==> src/rtl/fft_src_pkg.sv <==
// -----------------------------------------------------------------------------
// fft_src_pkg
// Shared definitions for the FFT frame source: FSM state encoding, the layout
// of the 24-bit configuration word sent to the FFT core, and the FFT/IFFT
// mode constants. Also provides pack_cfg(), which assembles that word.
// -----------------------------------------------------------------------------
package fft_src_pkg;

  typedef logic [1:0] state_t;

  localparam state_t ST_IDLE   = 2'd0;
  localparam state_t ST_CFG    = 2'd1;
  localparam state_t ST_STREAM = 2'd2;
  localparam state_t ST_DONE   = 2'd3;

  // Configuration word layout
  localparam int CFG_W    = 24;
  localparam int LEN_LSB  = 0;
  localparam int LEN_MSB  = 15;
  localparam int MODE_BIT = 16;

  localparam logic MODE_FFT  = 1'b0;
  localparam logic MODE_IFFT = 1'b1;

  // Length field carries frame_len-1; bits above MODE_BIT are reserved zero.
  function automatic logic [CFG_W-1:0] pack_cfg(input logic [15:0] len_m1,
                                                 input logic        mode);
    logic [CFG_W-1:0] w;
    w                  = '0;
    w[LEN_MSB:LEN_LSB] = len_m1;
    w[MODE_BIT]        = mode;
    return w;
  endfunction

endpackage

==> src/rtl/fft_src_fifo.sv <==
// -----------------------------------------------------------------------------
// fft_src_fifo
// Synchronous first-word-fall-through FIFO. The head entry is presented on
// rdata whenever empty is low, so a consumer sees data with no read latency.
// Push while full and pop while empty are ignored. Simultaneous push and pop
// leave the occupancy unchanged.
//
// Ports:
//   clk, rst   clock, synchronous active-high reset (empties the FIFO)
//   push       write wdata when not full
//   wdata      write data
//   pop        discard head entry when not empty
//   rdata      head entry (valid while empty is low)
//   full       no free entries
//   empty      no stored entries
// -----------------------------------------------------------------------------
module fft_src_fifo #(
  parameter int WIDTH = 32,
  parameter int DEPTH = 16
) (
  input  logic             clk,
  input  logic             rst,
  input  logic             push,
  input  logic [WIDTH-1:0] wdata,
  input  logic             pop,
  output logic [WIDTH-1:0] rdata,
  output logic             full,
  output logic             empty
);

  localparam int AW = $clog2(DEPTH);
  localparam logic [AW:0] FULL_CNT = (AW+1)'(DEPTH);

  logic [WIDTH-1:0] mem_q [DEPTH];
  logic [AW-1:0]    wr_ptr_q, wr_ptr_d;
  logic [AW-1:0]    rd_ptr_q, rd_ptr_d;
  logic [AW:0]      count_q, count_d;
  logic             do_push, do_pop;

  assign full    = (count_q == FULL_CNT);
  assign empty   = (count_q == '0);
  assign do_push = push & ~full;
  assign do_pop  = pop & ~empty;
  assign rdata   = mem_q[rd_ptr_q];

  // Pointers wrap naturally because DEPTH is a power of two.
  always_comb begin
    wr_ptr_d = wr_ptr_q;
    rd_ptr_d = rd_ptr_q;
    count_d  = count_q;
    if (do_push) wr_ptr_d = wr_ptr_q + 1'b1;
    if (do_pop)  rd_ptr_d = rd_ptr_q + 1'b1;
    case ({do_push, do_pop})
      2'b10:   count_d = count_q + 1'b1;
      2'b01:   count_d = count_q - 1'b1;
      default: count_d = count_q;
    endcase
  end

  always_ff @(posedge clk) begin
    if (rst) begin
      wr_ptr_q <= '0;
      rd_ptr_q <= '0;
      count_q  <= '0;
    end else begin
      wr_ptr_q <= wr_ptr_d;
      rd_ptr_q <= rd_ptr_d;
      count_q  <= count_d;
    end
  end

  // Storage is data only; emptiness is tracked by count_q.
  always_ff @(posedge clk) begin
    if (do_push) mem_q[wr_ptr_q] <= wdata;
  end

endmodule

==> src/rtl/fft_frame_src.sv <==
// -----------------------------------------------------------------------------
// fft_frame_src
// Input-side initiator for the burst FFT/IFFT core. A free-running complex
// sample stream is buffered in a small FIFO (which fills in every state). On a
// valid start the block sends one config word on the cfg handshake, then
// streams exactly frame_len samples on s_axi with last on the final one, and
// pulses done.
//
// Optional feature (macro FRAME_SRC_CONT_EN): when defined, cont = 1 in the
// DONE state starts the next frame immediately with the latched length and
// mode. When undefined, cont is ignored and DONE always returns to IDLE.
//
// Ports:
//   clk, rst                   clock, synchronous active-high reset
//   start, frame_len,          frame request; length/mode latched on an
//   frame_mode                 accepted start in IDLE
//   cont                       continuous-frame request (optional feature)
//   src_valid/src_data/        producer sample handshake, data = {im, re}
//   src_ready
//   cfg_valid/cfg_data/        config word toward the core:
//   cfg_ready                  [15:0] len-1, [16] mode, [23:17] zero
//   s_axi_valid/last/data/     sample stream toward the core
//   s_axi_ready
//   busy                       not IDLE
//   done                       one-cycle pulse after the last sample
//   len_err                    one-cycle pulse on a rejected start
// -----------------------------------------------------------------------------
module fft_frame_src
  import fft_src_pkg::*;
#(
  parameter int DATA_WIDTH = 16,
  parameter int ADDR_WIDTH = 9,
  parameter int LEN_WIDTH  = 16,
  parameter int FIFO_DEPTH = 16
) (
  input  logic                    clk,
  input  logic                    rst,
  input  logic                    start,
  input  logic [LEN_WIDTH-1:0]    frame_len,
  input  logic                    frame_mode,
  input  logic                    cont,
  input  logic                    src_valid,
  input  logic [2*DATA_WIDTH-1:0] src_data,
  output logic                    src_ready,
  output logic                    cfg_valid,
  output logic [CFG_W-1:0]        cfg_data,
  input  logic                    cfg_ready,
  output logic                    s_axi_valid,
  output logic                    s_axi_last,
  output logic [2*DATA_WIDTH-1:0] s_axi_data,
  input  logic                    s_axi_ready,
  output logic                    busy,
  output logic                    done,
  output logic                    len_err
);

  localparam int CNT_W = ADDR_WIDTH + 1;
  localparam logic [LEN_WIDTH:0] MIN_LEN = (LEN_WIDTH+1)'(2);
  localparam logic [LEN_WIDTH:0] MAX_LEN = (LEN_WIDTH+1)'(2**(ADDR_WIDTH+1));

  state_t               state_q, state_d;
  logic [CNT_W-1:0]     cnt_q, cnt_d;
  logic [LEN_WIDTH-1:0] len_q, len_d;
  logic                 mode_q, mode_d;
  logic                 len_err_q, len_err_d;

  logic [LEN_WIDTH-1:0]    len_m1;
  logic [CNT_W-1:0]        last_idx;
  logic                    fifo_full, fifo_empty;
  logic [2*DATA_WIDTH-1:0] fifo_head;
  logic                    beat_acc;
  logic                    at_last;

  // Accept only powers of two from 2 up to the core's maximum frame length.
  function automatic logic len_ok(input logic [LEN_WIDTH-1:0] len);
    logic [LEN_WIDTH:0] ext;
    ext = {1'b0, len};
    return (ext >= MIN_LEN) && (ext <= MAX_LEN) &&
           ((len & (len - 1'b1)) == '0);
  endfunction

  fft_src_fifo #(
    .WIDTH (2*DATA_WIDTH),
    .DEPTH (FIFO_DEPTH)
  ) u_fifo (
    .clk   (clk),
    .rst   (rst),
    .push  (src_valid & src_ready),
    .wdata (src_data),
    .pop   (beat_acc),
    .rdata (fifo_head),
    .full  (fifo_full),
    .empty (fifo_empty)
  );

  assign len_m1   = len_q - 1'b1;
  assign last_idx = CNT_W'(len_m1);
  assign at_last  = (cnt_q == last_idx);
  assign beat_acc = s_axi_valid & s_axi_ready;

  // Outputs. Data buses are forced to zero when not valid so that nothing
  // stale (e.g. uninitialised FIFO storage) is visible after reset.
  assign src_ready   = ~fifo_full;
  assign cfg_valid   = (state_q == ST_CFG);
  assign cfg_data    = cfg_valid ? pack_cfg(16'(len_m1), mode_q) : '0;
  assign s_axi_valid = (state_q == ST_STREAM) & ~fifo_empty;
  assign s_axi_last  = s_axi_valid & at_last;
  assign s_axi_data  = s_axi_valid ? fifo_head : '0;
  assign busy        = (state_q != ST_IDLE);
  assign done        = (state_q == ST_DONE);
  assign len_err     = len_err_q;

`ifndef FRAME_SRC_CONT_EN
  logic unused_cont;
  assign unused_cont = cont;
`endif

  always_comb begin
    state_d   = state_q;
    cnt_d     = cnt_q;
    len_d     = len_q;
    mode_d    = mode_q;
    len_err_d = 1'b0;
    case (state_q)
      ST_IDLE: begin
        if (start) begin
          if (len_ok(frame_len)) begin
            len_d   = frame_len;
            mode_d  = frame_mode;
            state_d = ST_CFG;
          end else begin
            len_err_d = 1'b1;
          end
        end
      end
      ST_CFG: begin
        if (cfg_ready) state_d = ST_STREAM;
      end
      ST_STREAM: begin
        if (beat_acc) begin
          if (at_last) begin
            cnt_d   = '0;
            state_d = ST_DONE;
          end else begin
            cnt_d = cnt_q + 1'b1;
          end
        end
      end
      ST_DONE: begin
`ifdef FRAME_SRC_CONT_EN
        state_d = cont ? ST_CFG : ST_IDLE;
`else
        state_d = ST_IDLE;
`endif
      end
      default: state_d = ST_IDLE;
    endcase
  end

  always_ff @(posedge clk) begin
    if (rst) begin
      state_q   <= ST_IDLE;
      cnt_q     <= '0;
      len_err_q <= 1'b0;
    end else begin
      state_q   <= state_d;
      cnt_q     <= cnt_d;
      len_err_q <= len_err_d;
    end
  end

  // Latched frame parameters; only observed outside IDLE, so no reset needed.
  always_ff @(posedge clk) begin
    len_q  <= len_d;
    mode_q <= mode_d;
  end

endmodule

==> config.mk <==
export PLATFORM = ihp-sg13g2
export DESIGN_NAME = fft_frame_src
export DESIGN_NICKNAME = d
export VERILOG_FILES = /design/src/rtl/fft_src_pkg.sv /design/src/rtl/fft_src_fifo.sv /design/src/rtl/fft_frame_src.sv
export SDC_FILE = /design/constraint.sdc
export NUM_CORES = 1
export LEC_CHECK = 0
export BUFFER_PORTS_ARGS = -buffer_cell sg13g2_buf_2
export CAP_MARGIN = 30
export CORE_MARGIN = 24
export CORE_UTILIZATION = 35
export CTS_BUF_LIST = sg13g2_buf_8
export CTS_CLUSTER_SIZE = 7
export DETAILED_ROUTE_END_ITERATION = 8
export GPL_TIMING_DRIVEN = 0
export HOLD_SLACK_MARGIN = 0.05
export PLACE_DENSITY = 0.54
export SLEW_MARGIN = 0
export SYNTH_ARGS = -nofsm -noshare
export SYNTH_HDL_FRONTEND = slang
export SYNTH_HIERARCHICAL = 1
export SYNTH_SLANG_ARGS = --single-unit
==> constraint.sdc <==
create_clock -name clk -period 4.9 [get_ports clk]
set_clock_uncertainty 0.05 [all_clocks]
set_input_delay 0.245 -clock clk [delete_from_list [all_inputs] [get_ports clk]]
set_output_delay 0.245 -clock clk [all_outputs]
set_load 0.005 [all_outputs]
==> ihp-sg13g2_excerpts/config.mk <==
# Some lines of ihp-sg13g2/config.mk
# The design's config.mk overrides what is set with ?=.
export DONT_USE_CELLS += \
sg13g2_lgcp_1 \
sg13g2_sighold \
sg13g2_slgcp_1 \
sg13g2_dfrbp_2
export CORE_MARGIN ?= 17.5
export PLACE_DENSITY ?= 0.65
export MIN_ROUTING_LAYER    ?= Metal2
export MAX_ROUTING_LAYER    ?= Metal5
==> ihp-sg13g2_excerpts/tech.lef <==
# Some lines of ihp-sg13g2/lef/sg13g2_tech.lef
LAYER Metal2
  TYPE ROUTING ;
  DIRECTION VERTICAL ;
  PITCH 0.48 ;
  WIDTH 0.20 ;
END Metal2
LAYER Metal3
  TYPE ROUTING ;
  DIRECTION HORIZONTAL ;
  PITCH 0.42 ;
  WIDTH 0.20 ;
END Metal3
LAYER Metal4
  TYPE ROUTING ;
  DIRECTION VERTICAL ;
  PITCH 0.48 ;
  WIDTH 0.20 ;
END Metal4
LAYER Metal5
  TYPE ROUTING ;
  DIRECTION HORIZONTAL ;
  PITCH 0.42 ;
  WIDTH 0.20 ;
END Metal5
# Some lines of ihp-sg13g2/lef/sg13g2_stdcell.lef
SITE CoreSite
  CLASS CORE ;
  SIZE 0.48 BY 3.78 ;
END CoreSite
==> ihp-sg13g2_excerpts/setRC.tcl <==
# Some lines of ihp-sg13g2/setRC.tcl
# kohm/um and pF/um, for estimates until the routed wires are extracted.
set_layer_rc -layer Metal2 -resistance 2.53519E-03 -capacitance 1.69121E-04
set_layer_rc -layer Metal3 -resistance 1.54329E-03 -capacitance 1.82832E-04
set_layer_rc -layer Metal4 -resistance 6.31424E-04 -capacitance 1.66454E-04
set_layer_rc -layer Metal5 -resistance 6.84051E-04 -capacitance 8.57431E-05
set_wire_rc -signal -resistance 2.07259E-03 -capacitance 1.73072E-04
set_wire_rc -clock -resistance 2.48603E-03 -capacitance 1.44812E-04
==> ihp-sg13g2_excerpts/cells.lib <==
/* Parts of the Liberty data used for synthesis and timing (excerpt, values as in the source).
   Cells: for some kinds of gate, the type with the most total area after synthesis. It also covers
   part of the worst setup path after layout. Some of that path's arcs have their delay table, with
   only the index points near the path's slews and loads. Of an arc's conditions, only those that
   set its delay on the path are kept. Other cells, attributes and tables are omitted. */
/* ihp-sg13g2/lib/sg13g2_stdcell_typ_1p20V_25C.lib */
library (sg13g2_stdcell_typ_1p20V_25C) {
  delay_model : table_lookup;
  capacitive_load_unit (1,pf);
  leakage_power_unit : "1pW";
  time_unit : "1ns";
  voltage_unit : "1V";
  nom_temperature : 25;
  nom_voltage : 1.2;
  operating_conditions (sg13g2_stdcell_typ_1p20V_25C) {
    process : 1;
    temperature : 25;
    voltage : 1.2;
  }
  lu_table_template (TIMING_DELAY_7x7ds1) {
    variable_1 : input_net_transition;
    variable_2 : total_output_net_capacitance;
  }
  cell (sg13g2_a22oi_1) {
    area : 10.8486;
    cell_leakage_power : 138.865;
    pin (Y) {
      direction : "output";
      function : "!((A1*A2)+(B1*B2))";
      timing () {
        related_pin : "B1";
        timing_sense : negative_unate;
        timing_type : combinational;
        when : "(A1 * !A2)";
        cell_rise (TIMING_DELAY_7x7ds1) {
          index_1 ("0.0186, 0.0966, 0.174");
          index_2 ("0.001, 0.0234");
          values ( \
            "0.0570122, 0.189285", \
            "0.0875936, 0.225227", \
            "0.108453, 0.259634" \
          );
        }
      }
    }
    pin (A1) {
      direction : "input";
      capacitance : 0.00310361;
      rise_capacitance : 0.00308057;
      fall_capacitance : 0.00312665;
    }
    pin (A2) {
      direction : "input";
      capacitance : 0.00309569;
      rise_capacitance : 0.00314706;
      fall_capacitance : 0.00304433;
    }
    pin (B1) {
      direction : "input";
      capacitance : 0.00303787;
      rise_capacitance : 0.00317505;
      fall_capacitance : 0.0029007;
    }
    pin (B2) {
      direction : "input";
      capacitance : 0.00301539;
      rise_capacitance : 0.00307879;
      fall_capacitance : 0.002952;
    }
  }
  cell (sg13g2_and2_1) {
    area : 9.072;
    pin (X) {
      direction : "output";
      function : "(A*B)";
      timing () {
        related_pin : "A";
        timing_sense : positive_unate;
        timing_type : combinational;
        cell_fall (TIMING_DELAY_7x7ds1) {
          index_1 ("0.0186, 0.0966, 0.174");
          index_2 ("0.001, 0.0234, 0.039");
          values ( \
            "0.0563805, 0.112298, 0.147222", \
            "0.0899375, 0.147249, 0.182314", \
            "0.110853, 0.169767, 0.205039" \
          );
        }
      }
    }
    pin (A) {
      direction : "input";
      capacitance : 0.00254256;
      rise_capacitance : 0.00254437;
      fall_capacitance : 0.00254074;
    }
    pin (B) {
      direction : "input";
      capacitance : 0.00253612;
      rise_capacitance : 0.0025895;
      fall_capacitance : 0.00248274;
    }
  }
  cell (sg13g2_buf_16) {
    area : 45.36;
    cell_leakage_power : 1385.39;
    pin (X) {
      direction : "output";
      function : "A";
    }
    pin (A) {
      direction : "input";
      capacitance : 0.0170499;
      rise_capacitance : 0.0173358;
      fall_capacitance : 0.016764;
    }
  }
  cell (sg13g2_buf_2) {
    area : 9.072;
    pin (X) {
      direction : "output";
      function : "A";
      timing () {
        related_pin : "A";
        timing_sense : positive_unate;
        timing_type : combinational;
        cell_rise (TIMING_DELAY_7x7ds1) {
          index_1 ("0.0186, 0.0966, 0.174, 0.3294, 0.6408");
          index_2 ("0.001, 0.0468, 0.078");
          values ( \
            "0.0560683, 0.126202, 0.169967", \
            "0.0935084, 0.164723, 0.20844", \
            "0.117733, 0.190429, 0.234213", \
            "0.152792, 0.229717, 0.272788", \
            "0.200937, 0.287749, 0.330368" \
          );
        }
      }
    }
    pin (A) {
      direction : "input";
      capacitance : 0.00261926;
      rise_capacitance : 0.002663;
      fall_capacitance : 0.00257552;
    }
  }
  cell (sg13g2_dfrbpq_1) {
    area : 48.9888;
    cell_leakage_power : 510.516;
    pin (Q) {
      direction : "output";
      function : "IQ";
      timing () {
        related_pin : "CLK";
        timing_sense : non_unate;
        timing_type : rising_edge;
        cell_rise (TIMING_DELAY_7x7ds1) {
          index_1 ("0.0186, 0.0966, 0.174");
          index_2 ("0.001, 0.0234");
          values ( \
            "0.156312, 0.221556", \
            "0.193883, 0.259702", \
            "0.219552, 0.28525" \
          );
        }
      }
    }
    pin (CLK) {
      direction : "input";
      capacitance : 0.00276968;
      rise_capacitance : 0.00296935;
      fall_capacitance : 0.00253673;
    }
    pin (D) {
      direction : "input";
      capacitance : 0.00141962;
      rise_capacitance : 0.00140953;
      fall_capacitance : 0.00142972;
    }
    pin (RESET_B) {
      direction : "input";
      capacitance : 0.00508666;
      rise_capacitance : 0.00509659;
      fall_capacitance : 0.00507838;
    }
    ff (IQ,IQN) {
      clear : "RESET_B'";
      clocked_on : "CLK";
      next_state : "D";
    }
  }
  cell (sg13g2_mux2_1) {
    area : 18.144;
    cell_leakage_power : 246.339;
    pin (X) {
      direction : "output";
      function : "(!S*A0)+(S*A1)";
    }
    pin (A0) {
      direction : "input";
      capacitance : 0.00278055;
      rise_capacitance : 0.00282301;
      fall_capacitance : 0.00273808;
    }
    pin (A1) {
      direction : "input";
      capacitance : 0.00288461;
      rise_capacitance : 0.0029269;
      fall_capacitance : 0.00284232;
    }
    pin (S) {
      direction : "input";
      capacitance : 0.00505031;
      rise_capacitance : 0.00509659;
      fall_capacitance : 0.00500403;
    }
  }
  cell (sg13g2_mux4_1) {
    area : 38.1024;
    pin (X) {
      direction : "output";
      function : "(A0*(!S0*!S1))+(A1*(S0*!S1))+(A2*(!S0*S1))+(A3*(S0*S1))";
      timing () {
        related_pin : "S0";
        timing_sense : negative_unate;
        timing_type : combinational;
        when : "(A2 * !A3 * S1)";
        cell_fall (TIMING_DELAY_7x7ds1) {
          index_1 ("0.3294, 0.6408");
          index_2 ("0.001, 0.0234");
          values ( \
            "0.296848, 0.377372", \
            "0.352369, 0.433161" \
          );
        }
      }
    }
    pin (A0) {
      direction : "input";
      capacitance : 0.0027824;
      rise_capacitance : 0.00282588;
      fall_capacitance : 0.00273892;
    }
    pin (A1) {
      direction : "input";
      capacitance : 0.00275974;
      rise_capacitance : 0.00280055;
      fall_capacitance : 0.00271894;
    }
    pin (A2) {
      direction : "input";
      capacitance : 0.00278105;
      rise_capacitance : 0.0028228;
      fall_capacitance : 0.0027393;
    }
    pin (A3) {
      direction : "input";
      capacitance : 0.00284281;
      rise_capacitance : 0.00288339;
      fall_capacitance : 0.00280222;
    }
    pin (S0) {
      direction : "input";
      capacitance : 0.00824878;
      rise_capacitance : 0.00983066;
      fall_capacitance : 0.0066669;
    }
    pin (S1) {
      direction : "input";
      capacitance : 0.00501805;
      rise_capacitance : 0.0050733;
      fall_capacitance : 0.0049628;
    }
  }
  cell (sg13g2_nand2_1) {
    area : 7.2576;
    cell_leakage_power : 81.2456;
    pin (Y) {
      direction : "output";
      function : "!(A*B)";
      timing () {
        related_pin : "A";
        timing_sense : negative_unate;
        timing_type : combinational;
        cell_fall (TIMING_DELAY_7x7ds1) {
          index_1 ("0.0966, 0.174");
          index_2 ("0.001, 0.0234");
          values ( \
            "0.0529312, 0.165599", \
            "0.0657727, 0.201198" \
          );
        }
      }
    }
    pin (A) {
      direction : "input";
      capacitance : 0.00288593;
      rise_capacitance : 0.00292764;
      fall_capacitance : 0.00284422;
    }
    pin (B) {
      direction : "input";
      capacitance : 0.00297812;
      rise_capacitance : 0.00309603;
      fall_capacitance : 0.0028602;
    }
  }
}
The excerpt's cells in the synthesized netlist

Instances and area:

| cell             | count | area of all instances (um^2) |
|---|---|---|
| dfrbpq_1         | 559   | 27384.7 |
| mux2_1           | 530   | 9616.3 |
| mux4_1           | 128   | 4877.1 |
| buf_16           | 50    | 2268.0 |
| a22oi_1          | 66    | 716.0 |
| nand2_1          | 53    | 384.7 |
| and2_1           | 38    | 344.7 |
| buf_2            | 19    | 172.4 |
| other types (33) | 391   | 4726.5 |
| all cells        | 1834  | 50490.4 |

Cell delays on the worst setup path of the routed design

With extracted wires. A load is pins plus wire; the timer also models wire resistance, so a delay can differ from the table's value at that load.

Path kind: reg-to-output
Launch clock arrival: 0.3846 ns

Arc by arc:

| cell     | arc      | edges        | wire delay to the input (ns) | input slew (ns) | fanout | load capacitance (pF) | cell delay (ns) |
|---|---|---|---|---|---|---|---|
| dfrbpq_1 | CLK -> Q | rise -> rise | 0.0000                       | 0.0323          | 1      | 0.0183                | 0.2131 |
| buf_2    | A -> X   | rise -> rise | 0.0007                       | 0.0821          | 4      | 0.0250                | 0.1236 |
| buf_4    | A -> X   | rise -> rise | 0.0001                       | 0.0618          | 3      | 0.0565                | 0.1380 |
| buf_1    | A -> X   | rise -> rise | 0.0011                       | 0.0721          | 8      | 0.1502                | 0.4888 |
| buf_2    | A -> X   | rise -> rise | 0.0005                       | 0.6106          | 3      | 0.0535                | 0.2902 |
| buf_1    | A -> X   | rise -> rise | 0.0025                       | 0.1223          | 8      | 0.1237                | 0.4306 |
| mux4_1   | S0 -> X  | rise -> fall | 0.0078                       | 0.5049          | 1      | 0.0040                | 0.3389 |
| a22oi_1  | B1 -> Y  | fall -> rise | 0.0000                       | 0.0514          | 1      | 0.0070                | 0.1060 |
| nand2_1  | A -> Y   | rise -> fall | 0.0001                       | 0.1143          | 1      | 0.0104                | 0.1054 |
| and2_1   | A -> X   | fall -> fall | 0.0002                       | 0.0833          | 1      | 0.0043                | 0.0927 |
| buf_2    | A -> X   | fall -> fall | 0.0000                       | 0.0286          | 1      | 0.0080                | 0.0750 |

Arrival: 2.7999 ns
Required time: 4.6050 ns
Path slack: 1.8051 ns

==> flow_summary.json <==
{
  "postSynthCellCount": 1834,
  "p_seq_share_pct": 64.9,
  "ys_types": 41,
  "nWellTaps": 0,
  "required_ns": 4.61,
  "ir_drop_mv": 2.50,
  "regArea_um2": 27400,
  "synth-xor-area-share_pct": 0.747,
  "swShare_pct": 15.7,
  "placementRows": 99,
  "ys.flop_type": "dfrbpq_1",
  "comb_power_share_pct": 6.9,
  "place_ws_ns": 2.12,
  "finalMaxSlewViolations": 0,
  "grt_use_total_pct": 7.62,
  "seq_area_frac_synth_pct": 54.2,
  "vias_per_cell": 5.82,
  "tritoncts": "built",
  "routed.top_layer": "Metal4",
  "p_leak_nw": 5580,
  "grt_overflow_total": 0,
  "vias": 16106,
  "htree_levels": 4,
  "antenna_found_initial": 0,
  "grt_pass1_wl_um": 154000,
  "gp_congestion": 0.506,
  "synthSimpleGateAreaFrac_pct": 4.16,
  "syn-cell-area_um2": 50500,
  "ys.warnings.count": 4,
  "setup_tns_ns": 0,
  "end_kind": "output pin",
  "multiInputGateArea_um2": 18300,
  "synth-seq-cells": 559,
  "final_nets": 2808,
  "io_buffers": 78,
  "cts_max_path_buffers": 3,
  "synth-compound-area-share_pct": 2.47,
  "grt_pass1_vias": 17970,
  "wl_metal2_um": 56600,
  "avgRoutedWirePerCell_um": 39.1,
  "dr.pass1.iters": 5,
  "crit_arrival_ns": 2.80,
  "synthMuxAreaShare_pct": 28.8,
  "start_kind": "register",
  "internal_power_mw": 8.84,
  "cts-root-buf": "buf_8",
  "postCtsSetupBuffers": 0,
  "r2r_cells": 14,
  "drv_fanout": 1,
  "die_width_um": 428,
  "start_util_pct": 35.5,
  "clk_pin_slew_ns": 0.03,
  "diodes": 0,
  "hold_violations": 0,
  "dieArea_um2": 183000,
  "hold_path_depth": 2,
  "period_minus_slack_ns": 3.09,
  "layout_setup_ws_ns": 1.81,
  "clock-sinks": 559,
  "synth_top_area_share_pct": 54.2,
  "max_cap_viol_count": 0,
  "dp_hpwl_um": 83600,
  "clock.fmax_mhz": 323,
  "synthTopCellsByArea": "dfrbpq_1 (54%), mux2_1 (19%), mux4_1 (9.7%)",
  "route.detailed.drc": 0,
  "slew_headroom_pct": 75.6,
  "pwr-share-clk_pct": 28.3,
  "dieHeight_um": 428,
  "wl_metal4_um": 1500,
  "yosys.area.top_type": "dfrbpq_1",
  "grt_max_degree": 17,
  "synth_comb_area_leader": "multiplexers",
  "crit_fanout": 8,
  "cts-buffers-inserted": 98,
  "worst_slew_pin_slew_ns": 0.611,
  "hp-class": "input port to register",
  "powerDensity_nw_per_um2": 176,
  "rsz0062_at_grt": "no",
  "route.metal3.wl_um": 50000,
  "drive_gt1_share_pct": 13.1,
  "wl_um": 108000,
  "core_area_um2": 142000,
  "setup_viol": 0,
  "io_pins": 119,
  "synth_area_per_cell_um2": 27.5,
  "drt_iter0_drc": 642,
  "postCtsResizedCells": 0,
  "path_class": "register to output pin",
  "finalCritPeriodShare_pct": 63.2,
  "ant_nets": 0,
  "p_sw_mw": 1.65,
  "violations": "fanout limit",
  "n_fill_cell": 8161,
  "clock_latency_ns": 0.38,
  "area_growth_syn_to_layout_pct": 18.2,
  "status": "finished with violations"
}
[metrics by stage]
step                hold slack, ns  total power, mW  instances  cell area (um2)  util, %
finish                       0.112             10.5       2767            59700     42.0
CTS                         0.0614             10.5       2767            59700     42.0
detailed placement           0.236             7.55       2606            56200     39.6
global placement             0.230             7.51       2475            55300     38.9
global route                0.0522             10.8       2767            59700     42.0
floorplan                    0.217             7.39       2397            54600        -
[critical path, stage by stage, from the launching register on]
cell	delay (ns)
dfrbpq_1	0.21
buf_2	0.12
buf_4	0.14
buf_1	0.49
buf_2	0.29
buf_1	0.43
mux4_1	0.34
a22oi_1	0.11
nand2_1	0.11
and2_1	0.09
buf_2	0.08
[power by group through the flow]
stage | Combinational [mW] | Sequential [mW] | Clock [mW]
finish | 0.720 | 6.80 | 2.97
detailed placement | 0.683 | 6.87 | 0
global placement | 0.662 | 6.85 | 0
CTS | 0.717 | 6.81 | 3.00
floorplan | 0.568 | 6.82 | 0
global route | 0.783 | 6.83 | 3.18
[synth_stat cells, types with 23 or more instances]
master	instances
dfrbpq_1	559
mux2_1	530
mux4_1	128
a22oi_1	66
buf_8	64
buf_1	54
nand2_1	53
buf_16	50
nor2_1	46
and2_1	38
buf_4	26
a21oi_1	23
[layer usage]
layer,vias up,global-route usage (%)
Metal5,-,0
Metal4,0,0.0250
Metal3,115,12.9
Metal2,7457,18.0
Metal1,8534,-
[cell usage in the layout (no fill, tap or decap), types with 20 or more instances in the layout]
cell and instances:
buf_16 50, and2_1 38, nor2_1 46, buf_8 178, a21oi_1 23, buf_2 97
mux4_1 128, a22oi_1 66, nand2_1 53, dlygate4sd3_1 46, tiehi 559, mux2_1 530
o21ai_1 20, buf_1 185, buf_4 26, dfrbpq_1 559
[flip-flops by register name (all words and copies together) (netlist names), named ones only]
register	cells
u_fifo/mem_q	512
u_fifo/count_q	5
state_q	2
len_q	16
cnt_q	10
u_fifo/rd_ptr_q	4
mode_q	1
len_err	1
u_fifo/wr_ptr_q	4
[logic make-up (layout without fill, tap and decap cells)]
family                    count (synthesis)  count (layout)
AOI/OAI and AO/OA                       119             119
xor gates and xnor gates                 26              26
buffers and inverters                   231             601
DFF                                     559             559
muxes                                   660             660
other                                     3             566
and+or+nand+nor                         236             236
[final timing paths]
check                   endpoint  slack, ns         startpoint
max               s_axi_data[23]       1.81           register
min          u_fifo/mem_q[13][3]       0.11        src_data[3]
max reg2reg    u_fifo/count_q[3]       2.29  u_fifo/count_q[1]
min reg2reg            len_q[15]       0.24          len_q[15]
[layout make-up]
type | instances | area share, %
multi-input cells | 1041 | 30.6
clock buffers | 114 | 4.50
flip-flops and latches | 559 | 45.9
inverters | 17 | 0.155
repair buffers | 255 | 4.04
plain buffers | 214 | 7.93
tie cells | 566 | 6.88
clock inverters | 1 | 0.0182
[timing repair]
item                                   4_1_cts  5_1_grt
setup endpoints to repair                    0        0
hold buffers                                46        0
endpoints found under the hold margin      234        0
Note: power is estimated with default switching activity, not from simulation.
